===== src/rtl/i2c_driver_arbiter.sv =====
// ---------------------------------------------------------------------------
// i2c_driver_arbiter
//
// Purpose:
//   Shares one I2CTransceiver between NUM_PORTS client controllers (I/O
//   expander, sensor, EEPROM drivers, ...). Each client gets a private
//   request/ack/done handshake plus its own command/status structs. The bus
//   is granted round-robin and held for a whole transaction, until the
//   owner's done pulse.
//
// Optional feature:
//   Define I2C_ARBITER_TIMEOUT_EN to add a watchdog. If an owner stays busy
//   for TIMEOUT_CYCLES cycles, the arbiter sends a stop and waits for the
//   transceiver to go idle. It then pulses timeout_fault[owner] and releases
//   the bus. Without the macro, timeout_fault is tied to 0.
//
// Ports:
//   clk             system clock
//   rst             synchronous active-high reset
//   client_request  [NUM_PORTS]  one-cycle request pulse per client
//   client_done     [NUM_PORTS]  one-cycle release pulse per client
//   client_ack      [NUM_PORTS]  one-cycle grant pulse per client
//   client_cin      NUM_PORTS x i2c_in_t   per-client commands
//   client_cout     NUM_PORTS x i2c_out_t  per-client status
//   driver_cin      i2c_in_t   command to the shared transceiver
//   driver_cout     i2c_out_t  status from the shared transceiver
//   owner           index of the current owner (debug)
//   owner_valid     1 while the bus is granted
//   timeout_fault   [NUM_PORTS]  one-cycle watchdog fault pulse
// ---------------------------------------------------------------------------

package i2c_driver_arbiter_pkg;

    // Command strobes and data towards the transceiver.
    typedef struct packed {
        logic       start_en;
        logic       stop_en;
        logic       tx_en;
        logic       rx_en;
        logic       rx_nack;
        logic [7:0] tx_data;
    } i2c_in_t;

    // Status from the transceiver.
    typedef struct packed {
        logic       busy;
        logic       tx_done;
        logic       ack_error;
        logic       rx_valid;
        logic [7:0] rx_data;
    } i2c_out_t;

    // What a port that does not own the bus sees: busy, and no strobes.
    localparam i2c_out_t I2C_OUT_BLOCKED = '{busy: 1'b1, default: '0};

endpackage

module i2c_driver_arbiter
    import i2c_driver_arbiter_pkg::*;
#(
    parameter int NUM_PORTS      = 4,
    parameter int TIMEOUT_CYCLES = 1000000
) (
    input  logic                         clk,
    input  logic                         rst,
    input  logic [NUM_PORTS-1:0]         client_request,
    input  logic [NUM_PORTS-1:0]         client_done,
    output logic [NUM_PORTS-1:0]         client_ack,
    input  i2c_in_t                      client_cin  [NUM_PORTS],
    output i2c_out_t                     client_cout [NUM_PORTS],
    output i2c_in_t                      driver_cin,
    input  i2c_out_t                     driver_cout,
    output logic [$clog2(NUM_PORTS)-1:0] owner,
    output logic                         owner_valid,
    output logic [NUM_PORTS-1:0]         timeout_fault
);

    localparam int OW = $clog2(NUM_PORTS);

    // Reject out-of-range configurations at elaboration time.
    if (NUM_PORTS < 2 || NUM_PORTS > 16 || TIMEOUT_CYCLES < 1) begin : g_param_check
        $error("i2c_driver_arbiter: NUM_PORTS must be 2..16 and TIMEOUT_CYCLES >= 1");
    end

    typedef enum logic [1:0] {
        ST_IDLE,
        ST_BUSY,
        ST_DRAIN
    } state_t;

    state_t               state;
    logic [NUM_PORTS-1:0] pending;
    logic [OW-1:0]        rr_ptr;
    logic [NUM_PORTS-1:0] candidates;
    logic                 grant_found;
    logic [OW-1:0]        grant_idx;
    logic [OW-1:0]        search_idx;
    logic [NUM_PORTS-1:0] grant_onehot;

`ifdef I2C_ARBITER_TIMEOUT_EN
    localparam int TW = $clog2(TIMEOUT_CYCLES + 1);
    logic [TW-1:0] timer;
    logic          stop_pending;
`endif

    // Index that follows p, wrapping at NUM_PORTS (which need not be a power of 2).
    function automatic logic [OW-1:0] next_port(input logic [OW-1:0] p);
        if (int'(p) == NUM_PORTS - 1)
            return '0;
        else
            return p + 1'b1;
    endfunction

    // A request pulse arriving this cycle competes alongside the latched
    // ones, so it can win on the same edge it is sampled. The search starts
    // at rr_ptr and wraps; the first set bit wins.
    always_comb begin
        candidates  = pending | client_request;
        grant_found = 1'b0;
        grant_idx   = '0;
        search_idx  = '0;
        for (int i = 0; i < NUM_PORTS; i++) begin
            search_idx = OW'((int'(rr_ptr) + i) % NUM_PORTS);
            if (!grant_found && candidates[search_idx]) begin
                grant_found = 1'b1;
                grant_idx   = search_idx;
            end
        end
        grant_onehot = {{(NUM_PORTS-1){1'b0}}, 1'b1} << grant_idx;
    end

    // Main controller. Every request pulse is OR-ed into pending, including
    // one from the current owner, so no pulse is lost. A grant clears only
    // the winner's bit. Releasing the bus moves rr_ptr past the old owner.
    // The grant happens only from IDLE, which forces one idle cycle between
    // owners.
    always_ff @(posedge clk) begin
        if (rst) begin
            state       <= ST_IDLE;
            pending     <= '0;
            rr_ptr      <= '0;
            owner       <= '0;
            owner_valid <= 1'b0;
            client_ack  <= '0;
`ifdef I2C_ARBITER_TIMEOUT_EN
            timer         <= '0;
            stop_pending  <= 1'b0;
            timeout_fault <= '0;
`endif
        end else begin
            client_ack <= '0;
            pending    <= pending | client_request;
`ifdef I2C_ARBITER_TIMEOUT_EN
            timeout_fault <= '0;
`endif
            case (state)
                ST_IDLE: begin
                    if (grant_found) begin
                        client_ack  <= grant_onehot;
                        owner       <= grant_idx;
                        owner_valid <= 1'b1;
                        pending     <= candidates & ~grant_onehot;
                        state       <= ST_BUSY;
`ifdef I2C_ARBITER_TIMEOUT_EN
                        timer       <= '0;
`endif
                    end
                end
                ST_BUSY: begin
                    if (client_done[owner]) begin
                        state       <= ST_IDLE;
                        owner_valid <= 1'b0;
                        rr_ptr      <= next_port(owner);
                    end
`ifdef I2C_ARBITER_TIMEOUT_EN
                    // timer holds the number of BUSY cycles already spent.
                    else if (timer == TW'(TIMEOUT_CYCLES - 1)) begin
                        state        <= ST_DRAIN;
                        stop_pending <= 1'b1;
                    end else begin
                        timer <= timer + 1'b1;
                    end
`endif
                end
`ifdef I2C_ARBITER_TIMEOUT_EN
                // Issue one stop cycle, then wait for the transceiver to go
                // idle before releasing. A late done from the stuck owner is
                // ignored here.
                ST_DRAIN: begin
                    if (stop_pending) begin
                        stop_pending <= 1'b0;
                    end else if (!driver_cout.busy) begin
                        timeout_fault[owner] <= 1'b1;
                        state                <= ST_IDLE;
                        owner_valid          <= 1'b0;
                        rr_ptr               <= next_port(owner);
                    end
                end
`endif
                default: state <= ST_IDLE;
            endcase
        end
    end

`ifndef I2C_ARBITER_TIMEOUT_EN
    assign timeout_fault = '0;
`endif

    // Command mux. Only the owner's command reaches the transceiver; in any
    // other state the command is all zeros, so no strobe can leak through.
    always_comb begin
        driver_cin = '0;
        case (state)
            ST_BUSY:  driver_cin = client_cin[owner];
`ifdef I2C_ARBITER_TIMEOUT_EN
            ST_DRAIN: driver_cin.stop_en = stop_pending;
`endif
            default:  driver_cin = '0;
        endcase
    end

    // Status steering. Only the active owner sees the real status. Every
    // other port sees a permanently busy transceiver with no strobes.
    always_comb begin
        for (int p = 0; p < NUM_PORTS; p++) begin
            client_cout[p] = I2C_OUT_BLOCKED;
            if (state == ST_BUSY && owner == OW'(p))
                client_cout[p] = driver_cout;
        end
    end

endmodule


===== config.mk =====
export PLATFORM = asap7
export DESIGN_NAME = i2c_driver_arbiter
export DESIGN_NICKNAME = d
export VERILOG_FILES = /design/src/rtl/i2c_driver_arbiter.sv
export SDC_FILE = /design/constraint.sdc
export NUM_CORES = 1
export LEC_CHECK = 0
export ABC_AREA = 1
export BUFFER_PORTS_ARGS = -buffer_cell BUFx2_ASAP7_75t_R
export CAP_MARGIN = 0
export CELL_PAD_IN_SITES_DETAIL_PLACEMENT = 1
export CELL_PAD_IN_SITES_GLOBAL_PLACEMENT = 2
export CORE_MARGIN = 1
export CORE_UTILIZATION = 23
export CORNER = BC
export CTS_BUF_LIST = BUFx8_ASAP7_75t_R
export CTS_CLUSTER_SIZE = 16
export DETAILED_ROUTE_END_ITERATION = 7
export PLACE_DENSITY = 0.95
export SKIP_LAST_GASP = 1
export SYNTH_ARGS = -nofsm -noshare
export SYNTH_HDL_FRONTEND = slang
export SYNTH_SLANG_ARGS = --single-unit
export TNS_END_PERCENT = 1

===== constraint.sdc =====
# times in ps, capacitances in fF
create_clock -name clk -period 309 [get_ports clk]
set_clock_uncertainty 20 [all_clocks]
set_input_delay 92.7 -clock clk [delete_from_list [all_inputs] [get_ports clk]]
set_output_delay 92.7 -clock clk [all_outputs]
set_load 2 [all_outputs]

Yosys cells after proc, flatten, opt, wreduce, memory -nomap -nowiden
Cells that the tools add are included.

storage, ports and cells
  register bits = 15
  bits in latches = 0
  memory bits (writable) = 0
  bits in read-only memories = 0
  word-level logic and storage cells = 83
  memories kept = 0

operators by class
  add/sub/neg operators = 4
  multipliers = 0
  div/mod/pow operators = 0
  magnitude comparators = 6
  equal/unequal tests = 7
  shift operators = 1
  muxes and demuxes = 35
  bitwise logic cells = 6
  reduce and logical (&&, ||, !) cells = 18

operators with widths
  cell                                                       number
  2-to-1 mux 12 bit                                          4
  2-to-1 mux 13 bit                                          3
  binary-select mux 13 bit (select 2 bit)                    1
  < comparator 2 x 3 -> 1 bit (second input constant)        5
  2-to-1 mux 2 bit                                           7
  2-to-1 mux 1 bit                                           11
  binary-select mux 1 bit (select 2 bit)                     5
  2-to-1 mux 4 bit                                           2
  logical AND 1 bit                                          7
  == test 2 x 1 -> 1 bit (second input constant)             3
  AND reduction 2 bit                                        3
  adder 2 x 1 -> 2 bit (second input constant)               2
  adder 2 bit (second input constant)                        2
  bitwise AND 4 bit                                          1
  == test 2 bit (second input constant)                      2
  zero test 2 bit                                            2
  inequality test 2 bit (second input constant)              2
  inverter 4 bit                                             1
  OR 4 bit                                                   1
  case mux 2 bit (2 select lines)                            1
  << shifter 1 x 2 -> 4 bit (first input constant)           1
  greater-or-equal comparator 3 bit (second input constant)  1
  zero test 1 bit                                            3
  inverter 2 -> 3 bit                                        1
  other kinds (5)                                            6

Longest topological paths before layout
Gate-level depths: netlist of run 1.

  depth after elaboration = 18
  depth in mapped cells = 11
  depth with buffers taken out = 10

Worst setup path before layout of run 1
Ideal clock, no wire load.

  kind = register to output
  start point = reg owner[0]
  end point = out driver_cin[0] in the netlist's numbering
  data arrival time = 157.9 ps
  setup slack = 38.4 ps
  cell stages (with the launch flop) = 7
  path buffers = 1
  cell sequence = DFFHQNx1 -> INVx1 -> NAND2x1 -> INVx1 -> BUFx2 -> AO22x1 -> OA21x2

RTL lines
  element                   RTL line  text
  start: declaration        73        output logic [$clog2(NUM_PORTS)-1:0] owner,
  start signal: assignment  160       owner <= grant_idx;
  end: declaration          71        output i2c_in_t driver_cin,

==> flow_summary.toml, run 1 <==
[logic_synthesis]
ys_seq_elements = 13
syn-cell-area_sq_um = 25.0
seq_area_frac_synth = 0.152
yosys_warnings = 1
syn_area_per_cell_sq_um = 0.109
netlist_instances = 230
yosysUniqueCellTypes = 24

[worst_hold_path]
hp-class = "flop to flop"

[clock_network]
hold_buffers = 0
cts_num_sinks = 13
cts_buffers = 3
clk_pin_slew_worst_paths_ps = 9
clock_latency_ps = 33
htreeDepth = 1
root_buffer = "BUFx8"
clockBufferDepth = 2
tritoncts = "built"

[cells_and_area]
seq_area_sq_um = 3.79
fill_cells = 707
final_common_cell = "BUFx2"
multi_input_area_sq_um = 18.4
fin_area_sq_um = 37.1
area_growth_pct = 48.7
fin_nets = 440
drive_gt1_frac = 0.616
final_cell_mix = "BUFx2 (141), AND2x2 (46), AO22x1 (26), INVx1 (24), NAND2x1 (21)"
diodes = 0

[sta]
fmax_mhz = 3260
setup_viol = 0
worst_pin_slew_ps = 95.6
rsz0062_at_grt = "true"
fin_crit_sh = 0.992
finalCriticalPeriod_ps = 307
slew_headroom = 0.701
finalWorstSetupSlack_ps = 2.32
hold_viol_final = 0
maxSlewViolCount = 0
holdWs_ps = 30.9

[critical_path]
arrival_ps = 194
path_buf_inv = 3
crit_required_ps = 196
start_kind = "flop"
crit_path_end_kind = "output pin"
critPathTopFamily = "buffers and inverters"
crit_path_top_delay_cell = "DFFHQNx1"
slowest_delay_ps = 47
path_class = "flop to output pin"
cp_max_fo = 14
worstPathCellList = "INVx1 > NAND2x1 > INVx2 > AO22x1 > OA21x2 > BUFx2"
r2r_slack_ps = 53

[placed_design]
place_area_sq_um = 36.5
globalplace.congestion = 0.522
io_buffers = 141
detailed_place_hpwl_um = 706
place_ws_ps = 23.9

[global_routing]
grt_max_degree = 18
grtUsagem2 = 0.134
grt_pass1_wl_mm = 1.22
grt_overflow_total = 0
grt.m4_usage = 0.0229
grtUsagem3 = 0.113
grt_pass1_vias = 2566
busiest_layer = "M2"
grt_usage = 0.0606

[drt]
vias = 2465
wire_per_inst_um = 1.81
drt-total-wl_um = 797
wl_m4_um = 107
vias_per_cell = 5.59
dr_wl_m3_um = 343
dr.pass1.iters = 2
drt_iter0_markers = 7
drc = 0
ant_nets = 0
wl_m2_um = 278

[floorplan]
die_w_um = 12.4
core-area_sq_um = 106
pin_count = 146
dieArea_sq_um = 154
die_y_um = 12.4
start_util = 0.235
num_rows = 38

[power]
power.total_mw = 0.542
leakage_nw = 22.9
powerDensity_mw_per_mm2 = 14600
ir_worst_vdd_uv = 3860

[outcome]
status = "complete, no violations"

[job]
cap_violations = 0
==> layer usage <==
metal / part of all wire / vias up
M1: - / 1022
M4: 0.13 / 82
M2: 0.35 / 1194
M3: 0.43 / 167
M5: 0.084 / 0
M6: 0 / 0
M7: 0 / -
==> final timing paths <==
| kind | start | endpoint | depth (start not counted) |
|---|---|---|---|
| worst max-delay path | owner[1] | driver_cin[4] | 6 |
| worst min-delay path | pending[1] | pending[1] | 2 |
| worst max register to register | rr_ptr[0] | client_ack[0] | 10 |
| worst min register to register | pending[1] | pending[1] | 2 |
==> through the flow <==
step	cells	setup TNS, ps	util
after CTS	441	0	0.348
final	441	0	0.349
after global placement	437	0	0.343
after detailed placement	437	0	0.343
after floorplan	233	0	-
after global routing	441	-94.1	0.349
==> power breakdown <==
group / internal, mW / switching (mW) / total (mW)
clock network: 0.0446 / 0.0220 / 0.0666
logic: 0.156 / 0.219 / 0.375
registers: 0.0878 / 0.0126 / 0.100
total: 0.289 / 0.254 / 0.542
==> tightest hold or removal path, cell delays in order (launching register included) <==
cell and delay (ps):
DFFHQNx1 40, AO21x1 16, AOI21x1 5
==> synth_stat cells, drive strengths merged <==
master  number  share of area
AND2        46           0.16
INV         29          0.060
AO22        26           0.14
NAND2       24          0.091
NOR2        18          0.079
BUF         15          0.052
AOI21       14          0.065
OA21        14          0.057
DFFHQN      13           0.15
AO21        10          0.035
OAI21       10          0.047
NOR3         5          0.032
AOI22        2          0.012
NAND3        1         0.0064
OA211        1         0.0047
TIELO        1         0.0018
XOR2         1         0.0064
==> sequential cells by signal, summed over array words and instances, names as in the netlist <==
name         cells
client_ack       4
owner            2
owner_valid      1
pending          4
rr_ptr           2
==> layout make-up <==
type | instances | share of cell area
clock buffer | 3 | 0.0141
clock inverter | 1 | 0.00118
inverter | 29 | 0.0412
multi-input combinational | 172 | 0.495
sequential | 13 | 0.102
tap | 76 | 0.0597
tie | 4 | 0.00471
timing repair buffer | 143 | 0.282
==> cell families after synthesis <==
kind of cell	Yosys count	share of synthesized area
AOI/OAI and AO/OA	77	0.357
xor gates and xnor gates	1	0.00643
buffers and inverters	44	0.112
DFF	13	0.152
other	1	0.00175
and+or+nand+nor	94	0.370
==> repair_timing <==
item                       in CTS  in global routing
resized for setup               2                  1
setup endpoints to repair      13                 35
setup buffers                   0                  0
No activity file was read; power rests on OpenSTA's default activity.
==> run 2, diff against run 1 <==
--- a/config.mk
+++ b/config.mk
@@ -11,12 +11,11 @@
 export CELL_PAD_IN_SITES_DETAIL_PLACEMENT = 1
 export CELL_PAD_IN_SITES_GLOBAL_PLACEMENT = 2
 export CORE_MARGIN = 1
-export CORE_UTILIZATION = 23
+export CORE_UTILIZATION = 22
 export CORNER = BC
-export CTS_BUF_LIST = BUFx8_ASAP7_75t_R
 export CTS_CLUSTER_SIZE = 16
 export DETAILED_ROUTE_END_ITERATION = 7
-export PLACE_DENSITY = 0.95
+export PLACE_DENSITY = 0.92
 export SKIP_LAST_GASP = 1
 export SYNTH_ARGS = -nofsm -noshare
 export SYNTH_HDL_FRONTEND = slang
==> run 2 against run 1 <==
Combinational power about the same. Clock power decreased by 14%. Register-to-register slack improved by 7 ps. Die area increased by 3.8%. Critical path depth unchanged. Worst setup slack improved by 0.32 ps. Via count increased by 3.2%. Critical path type unchanged. Critical endpoint is now driver_cin[3].
==> flow_summary.toml, run 2 (synthesized netlist as in run 1, its figures left out) <==
[clock_network]
cts_buffers = 3
root_buffer = "BUFx2"
tritoncts = "built"
hold_buffers = 0
htreeDepth = 1
clock_latency_ps = 32
clockBufferDepth = 2
cts_num_sinks = 13
clk_pin_slew_worst_paths_ps = 19

[drt]
dr_wl_m3_um = 362
wl_m2_um = 336
ant_nets = 0
drt-total-wl_um = 830
dr.pass1.iters = 2
drt_iter0_markers = 30
drc = 0
wl_m4_um = 88
wire_per_inst_um = 1.87
vias_per_cell = 5.74
vias = 2544

[placed_design]
place_area_sq_um = 36.5
detailed_place_hpwl_um = 723
io_buffers = 141
place_inst = 439
globalplace.congestion = 0.524

[worst_hold_path]
hp-class = "flop to flop"
hold_depth = 2
worstHoldStart = "pending[0]"
hold_path_end = "pending[0]"

[cells_and_area]
multi_input_area_sq_um = 18.4
largest_registers = "client_ack: 4 flops, pending: 4 flops"
fin_nets = 440
final_cells = 443
seq_area_sq_um = 3.79
diodes = 0
final_cell_mix = "BUFx2 (144), AND2x2 (46), AO22x1 (26), INVx1 (21), NAND2x1 (21)"
fin_area_sq_um = 37.1
final_common_cell = "BUFx2"
fill_cells = 747
drive_gt1_frac = 0.625
area_growth_pct = 48.6

[power]
powerDensity_mw_per_mm2 = 14400
pwr-share-comb = 0.707
share_seq_of_total_power = 0.186
leakage_nw = 22.8
power.switching_mw = 0.256
p_sw_frac = 0.479
clkPwrFrac = 0.107
power.total_mw = 0.534
power.internal_mw = 0.278
ir_worst_vdd_uv = 3840

[sta]
slew_headroom = 0.702
finalCriticalPeriod_ps = 306
fmax_mhz = 3260
hold_viol_final = 0
maxSlewViolCount = 0
setup_tns_ps = 0
worst_pin_slew_ps = 95.3
rsz0062_at_grt = "true"
fin_crit_sh = 0.991
setup_viol = 0

[critical_path]
path_class = "flop to output pin"
r2r_cells = 10
cp_max_fo = 14
crit_path_end_kind = "output pin"
r2r_end = "client_ack[0]"
arrival_ps = 194
crit_required_ps = 196
r2r_slack_ps = 60
start_kind = "flop"
timing.rr.start = "rr_ptr[0]"

[job]
cap_violations = 0

[floorplan]
pin_count = 146
die_w_um = 12.7
num_rows = 39
dieArea_sq_um = 160
die_y_um = 12.7
core-area_sq_um = 111
start_util = 0.224

[global_routing]
grt_overflow_total = 0
grt_usage = 0.0606
grt_pass1_vias = 2555
grt_max_degree = 18
grt_pass1_wl_mm = 1.28

[outcome]
status = "complete, no violations"
[run 2: cell types whose count changed in the layout (fill, tap and decap cells not counted), sizes merged]
cell,before,now
INV,30,29
BUF,146,147
[run 2: critical path, cell delays in order (launching register included)]
cell	delay (ps)
DFFHQNx1	49
INVx1	17
NAND2x1	20
INVx2	18
AO22x1	24
OA21x2	16
BUFx2	15
[run 2: cell type report]
class | instances | share of cell area
Sequential cell | 13 | 0.102
Tap cell | 78 | 0.0613
Multi-Input combinational cell | 172 | 0.496
Tie cell | 4 | 0.00472
Inverter | 29 | 0.0421
Timing Repair Buffer | 143 | 0.282
Clock buffer | 4 | 0.0122
[run 2: worst max-delay path by stage]
stage | slack (ps) | start | end
2_1_floorplan | 38 | owner[0] | driver_cin[0]
3_3_place_gp | 27 | client_request[3] | owner_valid
3_5_place_dp | 26 | client_request[3] | owner_valid
4_1_cts | 0.9 | owner[1] | client_cout[19]
5_1_grt | -7 | owner[1] | driver_cin[3]
6_report | 3 | owner[1] | driver_cin[3]
[run 2: power by group through the flow]
| stage | registers, mW | clock network [mW] | logic, mW |
|---|---|---|---|
| after global routing | 0.100 | 0.0599 | 0.397 |
| after detailed placement | 0.102 | 0 | 0.379 |
| final | 0.0992 | 0.0571 | 0.378 |
| after CTS | 0.0991 | 0.0582 | 0.380 |
| after floorplan | 0.103 | 0 | 0.295 |
| after global placement | 0.101 | 0 | 0.376 |
[run 2: per-stage QoR]
step	hold slack [ps]	setup WS (ps)	utilization
2_1_floorplan	29.0	38.4	-
3_3_place_gp	30.6	27.0	0.328
3_5_place_dp	31.3	26.3	0.328
4_1_cts	31.6	0.934	0.332
5_1_grt	33.1	-7.41	0.333
6_report	30.9	2.64	0.333
[run 2: what timing repair did]
action,in CTS,in global routing
setup buffers,0,0
endpoints found under the setup margin,13,35
gates resized for setup,2,3
[run 2: layer usage]
layer,global-route usage,vias up,share of wire
M7,0,-,0
M6,0,0,0
M5,0.0180,0,0.051
M4,0.0223,69,0.11
M3,0.113,188,0.44
M2,0.143,1265,0.40
M1,-,1022,-
==> run 3, diff against run 2 <==
--- a/config.mk
+++ b/config.mk
@@ -16,6 +16,7 @@
 export CTS_CLUSTER_SIZE = 16
 export DETAILED_ROUTE_END_ITERATION = 7
 export PLACE_DENSITY = 0.92
+export REMOVE_ABC_BUFFERS = 1
 export SKIP_LAST_GASP = 1
 export SYNTH_ARGS = -nofsm -noshare
 export SYNTH_HDL_FRONTEND = slang
==> run 3 against run 2 <==
Fmax is 0.42% lower. Global-route usage is 0.082 points higher. Via count is 0.43% lower.
==> flow_summary.toml, run 3 (synthesized netlist as in run 1, its figures left out) <==
[outcome]
status = "complete, no violations"

[cells_and_area]
fill_cells = 744
fin_nets = 440
drive_gt1_frac = 0.622
area_growth_pct = 47.9
diodes = 0
largest_registers = "client_ack: 4 flops, pending: 4 flops"
final_cell_mix = "BUFx2 (145), AND2x2 (46), AO22x1 (26), INVx1 (22), NAND2x1 (21)"
final_common_cell = "BUFx2"

[floorplan]
die_y_um = 12.7
die_w_um = 12.7
core-area_sq_um = 111
pin_count = 146
num_rows = 39
dieArea_sq_um = 160
start_util = 0.224

[critical_path]
path_class = "flop to output pin"
worstPathCellList = "INVx1 > NAND2x1 > INVx2 > AO22x1 > OA21x2 > BUFx2"
slowest_delay_ps = 49
r2r_slack_ps = 58
cp_max_fo = 14
critPathTopFamily = "buffers and inverters"
start_kind = "flop"
arrival_ps = 195
crit_path_end_kind = "output pin"
path_buf_inv = 3
crit_required_ps = 196
crit_path_top_delay_cell = "DFFHQNx1"

[clock_network]
hold_buffers = 0
post_cts_resized = 3
clk_pin_slew_worst_paths_ps = 17
root_buffer = "BUFx2"
cts_num_sinks = 13
clock_latency_ps = 31
clockBufferDepth = 2
cts_buffers = 3
tritoncts = "built"
postCtsSetupRepairBufs = 0
htreeDepth = 1

[drt]
wl_m2_um = 324
drt_iter0_markers = 24
dr.pass1.iters = 2
drc = 0
ant_nets = 0
wire_per_inst_um = 1.89
drt-total-wl_um = 838
vias_per_cell = 5.72
vias = 2533
wl_m4_um = 92
dr_wl_m3_um = 376

[global_routing]
grt_pass1_vias = 2560
grt_pass1_wl_mm = 1.29
grt_usage = 0.0614
grt_overflow_total = 0
grt_max_degree = 18

[placed_design]
io_buffers = 141
globalplace.congestion = 0.521
place_ws_ps = 26.6
detailed_place_hpwl_um = 733

[sta]
maxSlewViolCount = 0
slew_headroom = 0.695
worst_pin_slew_ps = 97.7
hold_viol_final = 0
setup_viol = 0
finalCriticalPeriod_ps = 308
rsz0062_at_grt = "true"
holdWs_ps = 31.1
finalWorstSetupSlack_ps = 1.36
fmax_mhz = 3250
fin_crit_sh = 0.996

[power]
powerDensity_mw_per_mm2 = 13900
ir_worst_vdd_uv = 3140
leakage_nw = 22.6

[job]
cap_violations = 0

[worst_hold_path]
hp-class = "flop to flop"
## run 3: worst paths after layout
check                   to  startpoint  cells after the start
max          driver_cin[2]    owner[1]                      6
min             pending[0]  pending[0]                      2
max reg2reg  client_ack[1]   rr_ptr[0]                     10
min reg2reg     pending[0]  pending[0]                      2
## run 3: area by class of cell
| type | count | area, sq um | area share |
|---|---|---|---|
| Sequential cell | 13 | 3.79 | 0.103 |
| Tap cell | 78 | 2.27 | 0.0616 |
| Timing Repair Buffer | 143 | 10.5 | 0.283 |
| Inverter | 29 | 1.55 | 0.0419 |
| Multi-Input combinational cell | 172 | 18.4 | 0.498 |
| Tie cell | 4 | 0.175 | 0.00474 |
| Clock buffer | 4 | 0.292 | 0.00790 |
## run 3: per-stage QoR
stage / instance area [sq um] / TNS, ps / power [mW] / cells / utilization
floorplan: 23.8 / 0 / 0.385 / 218 / -
global placement: 36.5 / 0 / 0.479 / 439 / 0.328
detailed placement: 36.5 / 0 / 0.482 / 439 / 0.328
CTS: 36.9 / -0.160 / 0.520 / 443 / 0.331
global route: 36.9 / -139 / 0.538 / 443 / 0.331
finish: 36.9 / 0 / 0.514 / 443 / 0.331
## run 3: worst min-delay path: stages, from the launching register on
cell and delay [ps]:
DFFHQNx1 42, AO21x1 16, AOI21x1 6
## run 3: per-layer routing
metal	GRT usage	up-vias	share of wire
M2	0.141	1267	0.39
M5	0.0221	0	0.054
M3	0.115	176	0.45
M7	0	-	0
M4	0.0231	68	0.11
M6	0	0	0
M1	-	1022	-
## run 3: power by group
group	leakage [nW]	internal, mW	switching [mW]	total (mW)
combinational	20.3	0.157	0.221	0.378
sequential	2.09	0.0871	0.0121	0.0992
clock	0.174	0.0172	0.0205	0.0377
total	22.6	0.261	0.253	0.514
